===== config.mk =====
export PLATFORM = asap7
export DESIGN_NAME = mmio_uart_tx
export DESIGN_NICKNAME = d
export VERILOG_FILES = /design/src/rtl/mmio_uart_tx.sv
export SDC_FILE = /design/constraint.sdc
export NUM_CORES = 1
export LEC_CHECK = 0
export BUFFER_PORTS_ARGS = -buffer_cell BUFx2_ASAP7_75t_R
export CAP_MARGIN = 20
export CORE_ASPECT_RATIO = 1.5
export CORE_MARGIN = 2
export CORE_UTILIZATION = 45
export CORNER = TC
export DETAILED_ROUTE_END_ITERATION = 16
export GPL_ROUTABILITY_DRIVEN = 1
export PLACE_DENSITY = 0.71
export RECOVER_POWER = 25
export SYNTH_ARGS = -nofsm -noshare
export SYNTH_HDL_FRONTEND = slang
export SYNTH_SLANG_ARGS = --single-unit

===== constraint.sdc =====
# times in ps, capacitances in fF
create_clock -name clk -period 370 [get_ports clk]
set_clock_uncertainty 5 [all_clocks]
set_input_delay 74 -clock clk [delete_from_list [all_inputs] [get_ports clk]]
set_output_delay 74 -clock clk [all_outputs]
set_load 2 [all_outputs]

===== src/rtl/mmio_uart_tx.sv =====
// Memory-mapped 8N1 UART transmitter: TXDATA/STATUS/BAUDDIV registers on the
// CPU data bus, a small byte FIFO and an LSB-first serialiser with a registered line.
module mmio_uart_tx #(
  parameter logic [31:0] BASE       = 32'h0000_0100,
  parameter int          FIFO_DEPTH = 4,
  parameter logic [15:0] DIV_RESET  = 16'd4
) (
  input  logic        clk,
  input  logic        reset,
  input  logic        we,
  input  logic [31:0] a,
  input  logic [31:0] wd,
  output logic [31:0] rd,
  output logic        sel,
  output logic        tx
);

  localparam int PW = $clog2(FIFO_DEPTH);
  localparam int CW = PW + 1;

  typedef enum logic [1:0] {IDLE, START, DATA, STOP} state_t;

  state_t          state, state_n;
  logic [7:0]      mem [FIFO_DEPTH];
  logic [PW-1:0]   wptr, rptr;
  logic [CW-1:0]   count;
  logic            ovf;
  logic [15:0]     div, baudcnt, baudcnt_n;
  logic [7:0]      shift, shift_n;
  logic [2:0]      bitcnt, bitcnt_n;
  logic            tx_n;
  logic            wr, push_req, wr_status, wr_div;
  logic            pop, push, full, empty, busy;
  logic [3:0]      cnt4;
  logic            unused;

  assign unused = ^{a[1:0], wd[31:16]};

  assign sel       = (a[31:4] == BASE[31:4]);
  assign wr        = we && sel;
  assign push_req  = wr && (a[3:2] == 2'd0);
  assign wr_status = wr && (a[3:2] == 2'd1);
  assign wr_div    = wr && (a[3:2] == 2'd2);

  assign full  = (count == CW'(FIFO_DEPTH));
  assign empty = (count == '0);
  assign busy  = (state != IDLE);
  assign cnt4  = 4'(count);

  // The serialiser only takes a byte from IDLE; a push to a full FIFO
  // still lands when that same edge frees a slot.
  assign pop  = (state == IDLE) && !empty;
  assign push = push_req && (!full || pop);

  always_comb begin
    rd = '0;
    if (sel) begin
      case (a[3:2])
        2'd1:    rd = {24'b0, cnt4, ovf, empty, full, busy};
        2'd2:    rd = {16'b0, div};
        default: rd = '0;
      endcase
    end
  end

  always_ff @(posedge clk) begin
    if (push) mem[wptr] <= wd[7:0];
  end

  always_ff @(posedge clk or posedge reset) begin
    if (reset) begin
      wptr  <= '0;
      rptr  <= '0;
      count <= '0;
      ovf   <= 1'b0;
      div   <= DIV_RESET;
    end else begin
      if (push) wptr <= wptr + 1'b1;
      if (pop)  rptr <= rptr + 1'b1;
      count <= count + CW'(push) - CW'(pop);
      if (push_req && full && !pop) ovf <= 1'b1;
      else if (wr_status && wd[3])  ovf <= 1'b0;
      if (wr_div) div <= wd[15:0];
    end
  end

  always_ff @(posedge clk or posedge reset) begin
    if (reset) begin
      state   <= IDLE;
      shift   <= '0;
      bitcnt  <= '0;
      baudcnt <= '0;
      tx      <= 1'b1;
    end else begin
      state   <= state_n;
      shift   <= shift_n;
      bitcnt  <= bitcnt_n;
      baudcnt <= baudcnt_n;
      tx      <= tx_n;
    end
  end

  // Each bit lasts baudcnt+1 clocks; div is only sampled on reload, so a
  // BAUDDIV write never stretches or cuts the bit in flight.
  always_comb begin
    state_n   = state;
    shift_n   = shift;
    bitcnt_n  = bitcnt;
    baudcnt_n = baudcnt;
    case (state)
      IDLE: begin
        if (pop) begin
          state_n   = START;
          shift_n   = mem[rptr];
          bitcnt_n  = '0;
          baudcnt_n = div;
        end
      end
      START: begin
        if (baudcnt == '0) begin
          baudcnt_n = div;
          state_n   = DATA;
        end else begin
          baudcnt_n = baudcnt - 16'd1;
        end
      end
      DATA: begin
        if (baudcnt == '0) begin
          shift_n   = {1'b0, shift[7:1]};
          bitcnt_n  = bitcnt + 3'd1;
          baudcnt_n = div;
          if (bitcnt == 3'd7) state_n = STOP;
        end else begin
          baudcnt_n = baudcnt - 16'd1;
        end
      end
      STOP: begin
        if (baudcnt == '0) state_n = IDLE;
        else               baudcnt_n = baudcnt - 16'd1;
      end
      default: state_n = IDLE;
    endcase
  end

  // The line register takes the level of the state being entered.
  always_comb begin
    tx_n = 1'b1;
    if (state_n == START)     tx_n = 1'b0;
    else if (state_n == DATA) tx_n = shift_n[0];
  end

endmodule


===== asap7_excerpts/config.mk =====
# Excerpt of asap7/config.mk
# A value set with ?= is a default, which the design's own settings replace.
export DONT_USE_CELLS          = *x1p*_ASAP7* *xp*_ASAP7*
export DONT_USE_CELLS          += SDF* ICG*
export IO_PLACER_H             ?= M4
export IO_PLACER_V             ?= M5
export MIN_ROUTING_LAYER       ?= M2
export MIN_CLK_ROUTING_LAYER   ?= M4
export MAX_ROUTING_LAYER       ?= M7

===== asap7_excerpts/tech.lef =====
# Excerpt of asap7/lef/asap7_tech_1x_201209.lef
LAYER M2
  TYPE ROUTING ;
  DIRECTION HORIZONTAL ;
  WIDTH 0.018 ;
  PITCH 0.045 0.036 ;
END M2
LAYER M3
  TYPE ROUTING ;
  DIRECTION VERTICAL ;
  PITCH 0.036 ;
  WIDTH 0.018 ;
END M3
LAYER M4
  TYPE ROUTING ;
  DIRECTION HORIZONTAL ;
  PITCH 0.048 ;
  WIDTH 0.024 ;
END M4
LAYER M5
  TYPE ROUTING ;
  DIRECTION VERTICAL ;
  PITCH 0.048 ;
  WIDTH 0.024 ;
END M5
LAYER M6
  TYPE ROUTING ;
  DIRECTION HORIZONTAL ;
  PITCH 0.064 ;
  WIDTH 0.032 ;
END M6
LAYER M7
  TYPE ROUTING ;
  DIRECTION VERTICAL ;
  PITCH 0.064 ;
  WIDTH 0.032 ;
  TYPE ROUTING ;
  DIRECTION VERTICAL ;
END M7
# Excerpt of asap7/lef/asap7sc7p5t_28_R_1x_220121a.lef
SITE asap7sc7p5t
  CLASS CORE ;
  SIZE 0.054 BY 0.270 ;
END asap7sc7p5t

===== asap7_excerpts/setRC.tcl =====
# Excerpt of asap7/setRC.tcl
# kohm/um and fF/um, for estimates until the routed wires are extracted.
set_layer_rc -layer M2 -resistance 4.62311E-02 -capacitance 1.84542E-01
set_layer_rc -layer M3 -resistance 3.63251E-02 -capacitance 1.53955E-01
set_layer_rc -layer M4 -resistance 2.03083E-02 -capacitance 1.89434E-01
set_layer_rc -layer M5 -resistance 1.93005E-02 -capacitance 1.71593E-01
set_layer_rc -layer M6 -resistance 1.18619E-02 -capacitance 1.76146E-01
set_layer_rc -layer M7 -resistance 1.25311E-02 -capacitance 1.47030E-01
set_wire_rc -signal -resistance 3.23151E-02 -capacitance 1.73323E-01
set_wire_rc -clock -resistance 5.13971E-02 -capacitance 1.44549E-01

===== asap7_excerpts/cells.lib =====
/* Parts of the Liberty data used for synthesis and timing (excerpt, values as in the source). It
   holds, for a selection of cell families, the type with the most instances after synthesis of the
   first run. Some cells of the worst setup path after layout of the first run are included. Delay
   tables are given for some arcs of that path. The other tables are samples, cut to their first
   index points. All files have the units and conditions of the first. Everything else is left out.
   */
/* asap7/lib/NLDM/asap7sc7p5t_INVBUF_RVT_TT_nldm_220122.lib.gz */
library (asap7sc7p5t_INVBUF_RVT_TT_nldm_211120) {
  delay_model : table_lookup;
  capacitive_load_unit (1,ff);
  leakage_power_unit : "1pW";
  time_unit : "1ps";
  voltage_unit : "1V";
  nom_temperature : 25;
  nom_voltage : 0.7;
  operating_conditions (PVT_0P7V_25C) {
    process : 1;
    temperature : 25;
    voltage : 0.7;
  }
  lu_table_template (delay_template_7x7_x1) {
    variable_1 : input_net_transition;
    variable_2 : total_output_net_capacitance;
  }
  cell (BUFx2_ASAP7_75t_R) {
    area : 0.0729;
    leakage_power () {
      value : 136.426;
    }
    pin (Y) {
      direction : output;
      function : "A";
      timing () {
        related_pin : "A";
        timing_sense : positive_unate;
        timing_type : combinational;
        cell_fall (delay_template_7x7_x1) {
          index_1 ("5, 10, 20, 40, 80, 160, 320");
          index_2 ("1.44, 2.88, 5.76, 11.52, 23.04, 46.08, 92.16");
          values ( \
            "18.469, 21.5177, 26.7805, 36.4587, 55.2937, 92.8053, 167.651", \
            "20.1543, 23.2247, 28.4881, 38.1668, 57.0363, 94.5265, 169.396", \
            "23.8343, 26.8191, 32.0155, 41.7962, 60.6564, 98.2173, 173.081", \
            "30.2713, 33.4216, 38.7057, 48.4234, 67.1997, 104.667, 179.54", \
            "39.1506, 42.5447, 48.1008, 57.9234, 76.8625, 114.324, 189.127", \
            "51.4428, 55.2048, 61.1634, 71.2342, 90.1515, 127.804, 202.553", \
            "67.8243, 72.1925, 78.8022, 89.4095, 108.375, 145.638, 220.33" \
          );
        }
      }
    }
    pin (A) {
      direction : input;
      capacitance : 0.534279;
    }
  }
  cell (INVx1_ASAP7_75t_R) {
    area : 0.04374;
    leakage_power () {
      value : 51.1588;
    }
    pin (Y) {
      direction : output;
      function : "!A";
    }
    pin (A) {
      direction : input;
      capacitance : 0.619928;
    }
  }
}
/* asap7/lib/NLDM/asap7sc7p5t_OA_RVT_TT_nldm_211120.lib.gz */
library (asap7sc7p5t_OA_RVT_TT_nldm_211120) {
  cell (OA21x2_ASAP7_75t_R) {
    area : 0.10206;
    leakage_power () {
      value : 177.822;
    }
    pin (Y) {
      direction : output;
      function : "(A1 * B) + (A2 * B)";
    }
    pin (A1) {
      direction : input;
      capacitance : 0.554684;
    }
    pin (A2) {
      direction : input;
      capacitance : 0.584891;
    }
    pin (B) {
      direction : input;
      capacitance : 0.572654;
    }
  }
}
/* asap7/lib/NLDM/asap7sc7p5t_SEQ_RVT_TT_nldm_220123.lib */
library (asap7sc7p5t_SEQ_RVT_TT_nldm_220123) {
  power_lut_template (passive_power_template_7x1) {
    variable_1 : input_transition_time;
  }
  cell (DFFASRHQNx1_ASAP7_75t_R) {
    area : 0.37908;
    leakage_power () {
      value : 288.555;
    }
    pin (QN) {
      direction : output;
      function : "IQN";
    }
    pin (CLK) {
      direction : input;
      capacitance : 0.462899;
      internal_power () {
        when : "(!D * !RESETN * !SETN * !QN)";
        rise_power (passive_power_template_7x1) {
          index_1 ("5, 10, 20");
          values ( \
            "0.267014, 0.264108, 0.259228" \
          );
        }
      }
    }
    pin (D) {
      direction : input;
      capacitance : 0.561679;
    }
    pin (RESETN) {
      direction : input;
      capacitance : 0.73979;
    }
    pin (SETN) {
      direction : input;
      capacitance : 1.07945;
    }
    ff (IQN,IQNN) {
      clear : "!SETN";
      clocked_on : "CLK";
      next_state : "!D";
      preset : "!RESETN";
    }
  }
}
/* asap7/lib/NLDM/asap7sc7p5t_SIMPLE_RVT_TT_nldm_211120.lib.gz */
library (asap7sc7p5t_SIMPLE_RVT_TT_nldm_211120) {
  lu_table_template (delay_template_7x7_x1) {
    variable_1 : input_net_transition;
    variable_2 : total_output_net_capacitance;
  }
  cell (NAND2x1_ASAP7_75t_R) {
    area : 0.08748;
    leakage_power () {
      value : 91.2355;
    }
    pin (Y) {
      direction : output;
      function : "(!A) + (!B)";
    }
    pin (A) {
      direction : input;
      capacitance : 0.990183;
    }
    pin (B) {
      direction : input;
      capacitance : 0.990331;
    }
  }
  cell (NOR2x1_ASAP7_75t_R) {
    area : 0.08748;
    pin (Y) {
      direction : output;
      function : "(!A * !B)";
      timing () {
        related_pin : "B";
        timing_sense : negative_unate;
        timing_type : combinational;
        cell_rise (delay_template_7x7_x1) {
          index_1 ("5, 10, 20, 40, 80, 160, 320");
          index_2 ("0.72, 1.44, 2.88, 5.76, 11.52, 23.04, 46.08");
          values ( \
            "8.21993, 11.1629, 16.8677, 28.0452, 50.4656, 95.2178, 184.709", \
            "9.71345, 12.7294, 18.3724, 29.6078, 52.0548, 96.8005, 186.4", \
            "12.2779, 15.8252, 21.623, 32.8967, 55.2697, 99.886, 189.438", \
            "15.6756, 20.4139, 27.8606, 39.4473, 61.8779, 106.531, 195.971", \
            "19.9003, 26.358, 36.3008, 51.8688, 75.5422, 120.47, 208.914", \
            "25.2662, 33.8815, 47.4124, 68.0857, 99.8104, 147.629, 237.408", \
            "31.9081, 43.0836, 61.2083, 89.1961, 132.093, 195.567, 292.277" \
          );
        }
      }
    }
    pin (A) {
      direction : input;
      capacitance : 1.00136;
    }
    pin (B) {
      direction : input;
      capacitance : 1.01718;
    }
  }
  cell (OR4x1_ASAP7_75t_R) {
    area : 0.10206;
    pin (Y) {
      direction : output;
      function : "(A) + (B) + (C) + (D)";
      timing () {
        related_pin : "B";
        timing_sense : positive_unate;
        timing_type : combinational;
        cell_fall (delay_template_7x7_x1) {
          index_1 ("5, 10, 20, 40, 80, 160, 320");
          index_2 ("0.72, 1.44, 2.88, 5.76, 11.52, 23.04, 46.08");
          values ( \
            "34.338, 38.4063, 45.0185, 56.0514, 75.7499, 113.464, 188.187", \
            "35.3552, 39.434, 46.0291, 57.0658, 76.7878, 114.492, 189.221", \
            "37.5363, 41.6042, 48.1986, 59.2439, 78.9521, 116.69, 191.4", \
            "42.1769, 46.2311, 52.866, 63.899, 83.5631, 121.275, 196.013", \
            "49.3899, 53.6617, 60.4896, 71.8317, 91.7006, 129.451, 204.191", \
            "60.6361, 65.0833, 72.185, 83.6649, 103.801, 142.077, 216.887", \
            "78.3083, 83.2131, 90.7215, 102.581, 122.955, 161.18, 236.412" \
          );
        }
      }
    }
    pin (A) {
      direction : input;
      capacitance : 0.596175;
    }
    pin (B) {
      direction : input;
      capacitance : 0.551855;
    }
    pin (C) {
      direction : input;
      capacitance : 0.547777;
    }
    pin (D) {
      direction : input;
      capacitance : 0.567232;
    }
  }
}

Use of the excerpt's cells after synthesis of the first run
{ "synth_cell_usage": {"columns": ["lib_cell", "count", "total_area_um2"], "rows": [
  ["OA21x2", 76, 7.757],
  ["NAND2x1", 71, 6.211],
  ["INVx1", 60, 2.624],
  ["DFFASRHQNx1", 54, 20.470],
  ["BUFx2", 33, 2.406],
  ["NOR2x1", 18, 1.575],
  ["OR4x1", 7, 0.714],
  ["types not in the excerpt (27)", 198, 28.504],
  ["total", 517, 70.261]
]} }

Worst setup path after layout of the first run, arc by arc
Extracted parasitics: loads include the wires, and delays are computed at the effective capacitance, not at the whole load.
{ "layout_launch": {"path_type": "input-to-output", "input_arrival_ps": 74.0} }
{ "layout_path_arcs": {"columns": ["lib_cell", "arc", "edges", "wire_delay_in_ps", "input_slew_ps", "fanout", "load_cap_fF", "arc_delay_ps", "out_arrival_ps"], "rows": [
  ["BUFx2", "A -> Y", "fall -> fall", 0.0, 0.2, 1, 0.68, 15.2, 89.3],
  ["OR4x1", "D -> Y", "fall -> fall", 0.1, 7.1, 1, 0.77, 37.4, 126.7],
  ["OR5x1", "A -> Y", "fall -> fall", 0.1, 14.2, 3, 1.79, 44.7, 171.5],
  ["OR4x1", "B -> Y", "fall -> fall", 0.1, 24.4, 2, 2.11, 45.6, 217.2],
  ["BUFx6f", "A -> Y", "fall -> fall", 0.2, 24.3, 9, 10.86, 25.9, 243.3],
  ["NOR2x1", "B -> Y", "fall -> rise", 4.8, 24.6, 1, 0.58, 12.3, 260.4],
  ["BUFx2", "A -> Y", "rise -> rise", 0.0, 15.1, 1, 2.26, 22.3, 282.8]
]} }
{ "layout_path_end": {"t_arrival_ps": 283.2, "required_ps": 291.0, "path_slack_ps": 7.8} }

==> results of run 1 <==
==> layer usage <==
layer | vias to the layer above | part of all wire (%) | GRT usage [%]
M7 | - | 0 | 0
M6 | 0 | 0 | 0
M5 | 0 | 7.4 | 2.80
M4 | 80 | 5.9 | 1.48
M3 | 245 | 53 | 14.0
M2 | 2643 | 34 | 12.0
M1 | 1909 | - | -
==> Yosys cell counts, drive strengths merged (4+ instances only) <==
cell,n
AND3,14
INV,60
OR3,11
OR4,7
NOR2,18
OAI22,17
AO21,28
OA21,76
AOI21,4
AO22,5
OA211,15
NAND2,72
AND5,6
AND2,19
XNOR2,6
DFFHQN,32
AND4,5
AO221,6
BUF,48
DFFASRHQN,54
==> repair_timing <==
item,4_1_cts,5_1_grt
endpoints found under the setup margin,7,0
gates resized for setup,1,0
setup buffers,0,0
hold buffers,0,0
==> final timing paths <==
kind,cells after the start,start,end,slack [ps]
hold / removal,2,wd[15],div[15]$_DFFE_PP0P_,24
hold reg to reg,1,baudcnt[2]$_DFFE_PP0P_,baudcnt[2]$_DFFE_PP0P_,51
max in group asynchronous,3,reset,baudcnt[6]$_DFFE_PP0P_,145
setup reg to reg,7,baudcnt[6]$_DFFE_PP0P_,baudcnt[0]$_DFFE_PP0P_,18
setup / recovery,7,a[21],rd[7],8
min in group asynchronous,2,reset,baudcnt[15]$_DFFE_PP0P_,70
==> power by group through the flow <==
stage	Clock, W	Combinational (W)	Sequential, W
finish	0.000183	0.0000250	0.000237
global route	0.000193	0.0000268	0.000237
CTS	0.000185	0.0000250	0.000237
detailed placement	0	0.0000249	0.000246
global placement	0	0.0000248	0.000246
floorplan	0	0.0000150	0.000246
==> worst max-delay path: cells and delay by family <==
kind                   cells  cell delay, ps
AND/OR/NAND/NOR            4             140
buffers and inverters      3              63
==> placed cells by master (no fill, tap or decap), types with 3 or more instances in the layout <==
| master | n |
|---|---|
| BUFx4 | 9 |
| TIELOx1 | 16 |
| NAND2x1 | 71 |
| TIEHIx1 | 54 |
| BUFx4f | 3 |
| AO21x1 | 28 |
| OA211x2 | 15 |
| XNOR2x2 | 6 |
| AND2x2 | 19 |
| DFFHQNx1 | 32 |
| BUFx3 | 21 |
| DFFASRHQNx1 | 54 |
| AND4x1 | 5 |
| AND3x1 | 14 |
| OR4x1 | 7 |
| OA21x2 | 76 |
| OAI22x1 | 17 |
| NOR2x1 | 18 |
| AO221x1 | 6 |
| INVx1 | 59 |
| AO22x1 | 5 |
| BUFx2 | 68 |
| AND5x1 | 6 |
| BUFx6f | 7 |
| AOI21x1 | 4 |
| OR5x1 | 3 |
| OR3x1 | 11 |
==> cell type report <==
| cell class | count | share of cell area, % |
|---|---|---|
| Sequential cell | 86 | 36.7 |
| Clock inverter | 2 | 0.179 |
| Multi-Input combinational cell | 321 | 40.4 |
| Tie cell | 70 | 3.77 |
| Tap cell | 112 | 4.02 |
| Clock buffer | 14 | 2.19 |
| Timing Repair Buffer | 95 | 9.53 |
| Inverter | 60 | 3.25 |
==> cells by family after synthesis <==
kind of cell	Yosys count	synth area share [%]
and+or+nand+nor	158	20.6
DFF	86	42.4
buffers and inverters	108	10.8
AOI/OAI and AO/OA	155	24.2
xor gates and xnor gates	7	1.60
other	2	0.125
adders and majority gates	1	0.291
==> state kept, by name, indices dropped and copies added (netlist names) <==
register / cells
tx: 1
div: 16
mem: 32
state: 2
ovf: 1
rptr: 2
wptr: 2
count: 3
shift: 8
bitcnt: 3
baudcnt: 16
==> per-stage QoR <==
| stage | setup WS [ps] | cells | area, µm² | TNS, ps |
|---|---|---|---|---|
| 3_5_place_dp | -25.3 | 744 | 79.4 | -41.0 |
| 6_report | 7.85 | 760 | 81.2 | 0 |
| 5_1_grt | 0.268 | 760 | 81.2 | 0 |
| 2_1_floorplan | -5.80 | 585 | 73.2 | -5.80 |
| 4_1_cts | 8.02 | 760 | 81.3 | 0 |
| 3_3_place_gp | -22.0 | 744 | 79.4 | -29.3 |
==> metrics.csv, run 1 <==
metric;value;unit
drt_iter0_drc;113;
core_area;153;µm²
area_growth;15.6;%
maxSlewViolCount;0;
wl;1.40;mm
wl_m2;470;µm
critPathMaxFanout;9;
maxCapViolCount;0;
initial_core_util;46.0;%
routedWlPerCell;1.84;µm
n_antenna_cell;0;
die_x;14.2;µm
nets;711;
grt_overflow;0;
viasPerCell;6.42;
endpoint_kind;output port;
numCtsBuffers;9;
cts_sinks;86;
dieArea;274;µm²
cts_tree;built;
seq_area_frac_synth;42.4;%
clockRootBuffer;BUFx4;
critPathMaxStageDelay;46;ps
synthTopCellsByArea;DFFASRHQNx1 29%, DFFHQNx1 13%, OA21x2 11%;
drcViolationCount;0;
ys_ff_latch;86;
layout_min_cycle_time;362;ps
hp-class;in -> reg;
synth_top_area_cell;DFFASRHQNx1;
path_clk_slew;26;ps
ys.flop_type;DFFASRHQNx1;
relSlewSlack;9.81;%
first_global_vias;4644;
fin_util;53.2;%
num_rows;56;
pin_count;101;
finalPower;0.000445;W
drtPass1Iterations;5;
regArea;29.8;µm²
io_buffers;66;
cp_data_required_time;291;ps
yosys.area.top_type_share;29.1;%
setup_violations;0;
fill_cells;823;
m4_length;82;µm
startpoint_type;input pin;
grtUsageTotal;6.26;%
dp_hpwl;1.11;mm
ant_nets;0;
multi_input_area;32.8;µm²
synth_cell_types;34;
tightestPinTransition;289;ps
status;finished clean;
avgSynthCellArea;0.136;µm²
switching_power;0.000109;W
combPwrFrac;5.6;%
htree_levels;3;
hold_viol_final;0;
place.gp.congestion;0.559;
cts_max_path_buffers;2;
clk_latency;64;ps
async_flop_share;62.8;%
vias;4877;
grt_max_degree;34;
syn_inst;517;
drive_gt1_share;35.8;%
grt_first_pass_wirelength;2.26;mm
rsz0062_at_grt;no;
crit_chain;BUFx2 > OR4x1 > OR5x1 > OR4x1 > BUFx6f > NOR2x1 > BUFx2;
synth.cell_area;70.3;µm²
synth_warnings;1;
seqPwrFrac;53.3;%
slowest_stage;OR4x1;
power_density;5480;nW/µm²
die_y;19.3;µm
power_frac_clock;41.1;%
min_period_over_period;97.9;%
internal-power;0.000336;W
route.m3.wl;739;µm
p_leak;78.5;nW
hold_ws;23.9;ps
ir_drop;2140;µV
criticalPathCategory;in -> out;
timing.fmax;2760;MHz
netSwitchingFraction;24.6;%
cp.arrival;283;ps
(Power assumes the default switching activity.)
==> inputs of run 2 (changes only) <==
CTS_BUF_LIST = BUFx8_ASAP7_75t_R   (was not set)
CTS_CLUSTER_DIAMETER = 25   (was not set)
==> metrics.csv, run 2 (synthesis results as in run 1) <==
metric;value;unit
dp_hpwl;1.11;mm
first_global_vias;4635;
clockRootBuffer;BUFx8;
p_leak;79.1;nW
power_frac_clock;43.3;%
dieArea;274;µm²
min_period_over_period;97.8;%
fill_cells;823;
hold_depth;2;
criticalPathCategory;in -> out;
grt_first_pass_wirelength;2.26;mm
r2r-end;baudcnt[0]$_DFFE_PP0P_;
vias;4908;
final_cell_mix;76 x OA21x2, 71 x NAND2x1, 67 x BUFx2;
worstHoldStart;wd[15];
tightestPinTransition;289;ps
cts_sinks;86;
cts_tree;built;
internal-power;0.000352;W
critPathMaxStageDelay;46;ps
grt_overflow;0;
critPathMaxFanout;9;
maxCapViolCount;0;
final_common_cell;OA21x2;
initial_core_util;46.0;%
die_x;14.2;µm
grt_max_degree;34;
htree_levels;3;
drive_gt1_share;35.6;%
final.setup.tns;0;ps
route.m3.wl;747;µm
wl_m2;467;µm
status;finished clean;
die_y;19.3;µm
hold_viol_final;0;
crit_chain;BUFx2 > OR4x1 > OR5x1 > OR4x1 > BUFx6f > NOR2x1 > BUFx2;
routedWlPerCell;1.84;µm
layout_setup_ws;8.27;ps
ir_drop;2200;µV
grtUsageTotal;6.27;%
hold_ws;36.9;ps
postCtsSetupRepairBufs;0;
numCtsBuffers;9;
largest_reg_flops;32;
area_growth;16.1;%
io_buffers;66;
place.gp.congestion;0.559;
m4_length;82;µm
multi_input_area;32.8;µm²
drtPass1Iterations;4;
num_rows;56;
clk_latency;54;ps
maxSlewViolCount;0;
hp-class;in -> reg;
pin_count;101;
nets;711;
fin_util;53.4;%
drcViolationCount;0;
regArea;29.8;µm²
endpoint_kind;output port;
regMostFlops;mem;
r2r_start;baudcnt[6]$_DFFE_PP0P_;
hold_end;div[15]$_DFFE_PP0P_;
cts_max_path_buffers;2;
switching_power;0.000113;W
cp_top_family;simple AND/OR/NAND/NOR gates;
layout_min_cycle_time;362;ps
power_density;5700;nW/µm²
r2r_setup_slack;21;ps
startpoint_type;input pin;
viasPerCell;6.46;
timing.fmax;2760;MHz
n_antenna_cell;0;
seqPwrFrac;51.3;%
netSwitchingFraction;24.2;%
rsz0062_at_grt;no;
worstRegToRegCells;7;
wl;1.40;mm
slowest_stage;OR4x1;
cp_data_required_time;291;ps
drt_iter0_drc;123;
cp.arrival;283;ps
critPathBufInv;3;
largestRegisters;mem (32), baudcnt (16), div (16);
combPwrFrac;5.4;%
ant_nets;0;
path_clk_slew;17;ps
post-place-ws;-25.3;ps
relSlewSlack;9.83;%
setup_violations;0;
core_area;153;µm²
[run 2: changes by cell type in the layout (fill, tap and decap cells not counted)]
cell,change
BUFx24,-1
BUFx4f,-3
BUFx2,-1
INVx4,+1
INVx2,+1
BUFx8,+11
BUFx4,-9
INVx1,+1
[run 2: area by class of cell]
class / count / area share, %
Clock buffer: 11 / 2.36
Clock inverter: 5 / 0.411
Inverter: 60 / 3.24
Multi-Input combinational cell: 321 / 40.2
Sequential cell: 86 / 36.5
Tap cell: 112 / 4.00
Tie cell: 70 / 3.75
Timing Repair Buffer: 95 / 9.49
[run 2: power by group through the flow]
| stage | Clock (W) | Combinational, W | Sequential, W |
|---|---|---|---|
| finish | 0.000202 | 0.0000250 | 0.000239 |
| CTS | 0.000203 | 0.0000250 | 0.000239 |
| detailed placement | 0 | 0.0000249 | 0.000246 |
| global placement | 0 | 0.0000248 | 0.000246 |
| global route | 0.000213 | 0.0000268 | 0.000238 |
| floorplan | 0 | 0.0000150 | 0.000246 |
[run 2: how the worst max path moves through the flow]
stage | startpoint | endpoint | slack, ps | cells past startpoint
4_1_cts | a[21] | rd[1] | 8 | 7
3_3_place_gp | a[21] | count[2]$_DFF_PP0_ | -22 | 10
6_report | a[21] | rd[7] | 8 | 7
5_1_grt | a[12] | rd[7] | 0.3 | 7
2_1_floorplan | a[21] | count[2]$_DFF_PP0_ | -6 | 9
3_5_place_dp | a[21] | count[2]$_DFF_PP0_ | -25 | 10
[run 2: through the flow]
stage / total power (W) / area, µm² / cells
global route: 0.000478 / 81.6 / 760
floorplan: 0.000261 / 73.2 / 585
detailed placement: 0.000271 / 79.4 / 744
finish: 0.000465 / 81.6 / 760
global placement: 0.000270 / 79.4 / 744
CTS: 0.000467 / 81.7 / 760
[run 2: per-layer routing]
layer / vias to the layer above / track usage, % / part of all wire [%]
M1: 1909 / - / -
M2: 2669 / 12.1 / 33
M3: 254 / 13.9 / 53
M4: 76 / 1.70 / 5.9
M5: 0 / 2.61 / 7.2
M6: 0 / 0 / 0
M7: - / 0 / 0
[run 2: repair_timing]
item | in CTS | in global routing
hold endpoints to repair | 0 | 0
gates resized for setup | 1 | 0
endpoints found under the setup margin | 7 | 0
hold buffers | 0 | 0
[run 2: worst register-to-register path: stages, from the launching register on]
cell	delay, ps
DFFASRHQNx1	70
AND5x1	56
AND3x1	55
AO31x2	45
NAND2x1	16
BUFx3	28
OR3x1	32
OA211x2	37
==> inputs of run 3 (changes only) <==
CORE_MARGIN = not set   (was 2)
==> metrics.csv, run 3 (synthesis results as in run 1) <==
metric;value;unit
status;finished clean;
tightestPinTransition;268;ps
core_area;153;µm²
final_area;82.4;µm²
regMostFlops;mem;
ant_nets;0;
layout_setup_ws;5.13;ps
vias;4927;
pin_count;101;
endpoint_kind;output port;
multi_input_area;32.8;µm²
largestRegisters;mem (32), baudcnt (16), div (16);
hold_buffers;0;
grt_max_degree;32;
fill_cells;826;
startpoint_type;input pin;
htree_levels;3;
num_rows;56;
drt_iter0_drc;93;
setup_violations;0;
layout_min_cycle_time;365;ps
dp_hpwl;1.04;mm
cts_sinks;86;
cts_tree;built;
hold_viol_final;0;
dp_cells;748;
viasPerCell;6.43;
cp.arrival;286;ps
die_x;12.2;µm
maxSlewViolCount;0;
post-place-ws;-18.8;ps
hp-class;in -> reg;
min_period_over_period;98.6;%
clockRootBuffer;BUFx8;
placed_area;79.7;µm²
final.setup.tns;0;ps
criticalPathCategory;in -> out;
dieArea;211;µm²
regArea;29.8;µm²
p_leak;81.2;nW
path_clk_slew;20;ps
initial_core_util;45.8;%
maxCapViolCount;0;
grtUsageTotal;7.88;%
clk_latency;55;ps
drcViolationCount;0;
final_common_cell;OA21x2;
drive_gt1_share;36.4;%
drtPass1Iterations;4;
wl;1.34;mm
final_cell_mix;76 x OA21x2, 71 x NAND2x1, 59 x INVx1;
layoutNonFillerInstCount;766;
io_buffers;66;
ir_drop;2700;µV
place.gp.congestion;0.563;
numCtsBuffers;9;
routedWlPerCell;1.75;µm
n_antenna_cell;0;
largest_reg_flops;32;
area_growth;17.3;%
power_density;5700;nW/µm²
timing.fmax;2740;MHz
die_y;17.3;µm
cp_data_required_time;291;ps
critPathMaxFanout;5;
grt_overflow;0;
grt_first_pass_wirelength;2.21;mm
nets;717;
relSlewSlack;16.2;%
cts_max_path_buffers;2;
first_global_vias;4904;
run 3: cell count changes in the layout (fill, tap and decap cells not counted), moves of 2 or more:
cell,delta
BUFx2,-9
INVx6,+2
BUFx4f,+2
BUFx3,+11
run 3: power by group:
part	total, W	switching [W]	internal, W
clock	0.000206	0.000106	0.000101
sequential	0.000238	0.0000000000403	0.000238
combinational	0.0000253	0.0000164	0.00000880
total	0.000470	0.000122	0.000347
run 3: path summary, 6_finish.rpt:
check	from	end	slack, ps	cells after the start
worst max register to register	baudcnt[6]$_DFFE_PP0P_	baudcnt[0]$_DFFE_PP0P_	23	7
max in group asynchronous	reset	div[12]$_DFFE_PP0P_	140	3
worst min register to register	baudcnt[2]$_DFFE_PP0P_	baudcnt[2]$_DFFE_PP0P_	51	1
min in group asynchronous	reset	div[7]$_DFFE_PP0P_	74	2
worst min-delay path	wd[15]	div[15]$_DFFE_PP0P_	36	2
worst max-delay path	a[10]	rd[1]	5	8
run 3: what timing repair did:
| item | in CTS | in global routing |
|---|---|---|
| pin swaps | 1 | 4 |
| hold endpoints to repair | 0 | 0 |
| resized for setup | 1 | 15 |
| setup buffers | 1 | 0 |
| endpoints found under the setup margin | 7 | 7 |
| cloned | 0 | 1 |
run 3: cell type report:
| class | instances | share of cell area [%] |
|---|---|---|
| Timing Repair Buffer | 100 | 10.2 |
| Tie cell | 70 | 3.72 |
| Tap cell | 112 | 3.96 |
| Inverter | 60 | 3.24 |
| Sequential cell | 86 | 36.2 |
| Timing Repair inverter | 1 | 0.0885 |
| Clock inverter | 6 | 0.672 |
| Clock buffer | 10 | 2.12 |
| Multi-Input combinational cell | 321 | 39.8 |
run 3: metrics by stage:
stage,total power (W),util (%),hold slack (ps)
final,0.000470,53.7,36.0
after global routing,0.000481,53.7,33.8
after CTS,0.000472,53.5,36.4
after detailed placement,0.000271,51.9,51.6
after global placement,0.000270,51.9,51.1
after floorplan,0.000261,-,49.1
run 3: layer usage:
layer | vias to the layer above | track usage (%) | routed length (µm)
M2 | 2676 | 15.6 | 446
M6 | 0 | 0 | 0
M7 | - | 0 | 0
M4 | 80 | 2.23 | 85
M1 | 1921 | - | -
M3 | 250 | 18.0 | 750
M5 | 0 | 2.20 | 58
run 3: worst max-delay path, cell delays in order:
cell and delay [ps]:
BUFx4f 13, OR4x1 37, OR5x1 49, OR3x1 35, BUFx3 26, INVx4 10, OA21x2 23, BUFx6f 17
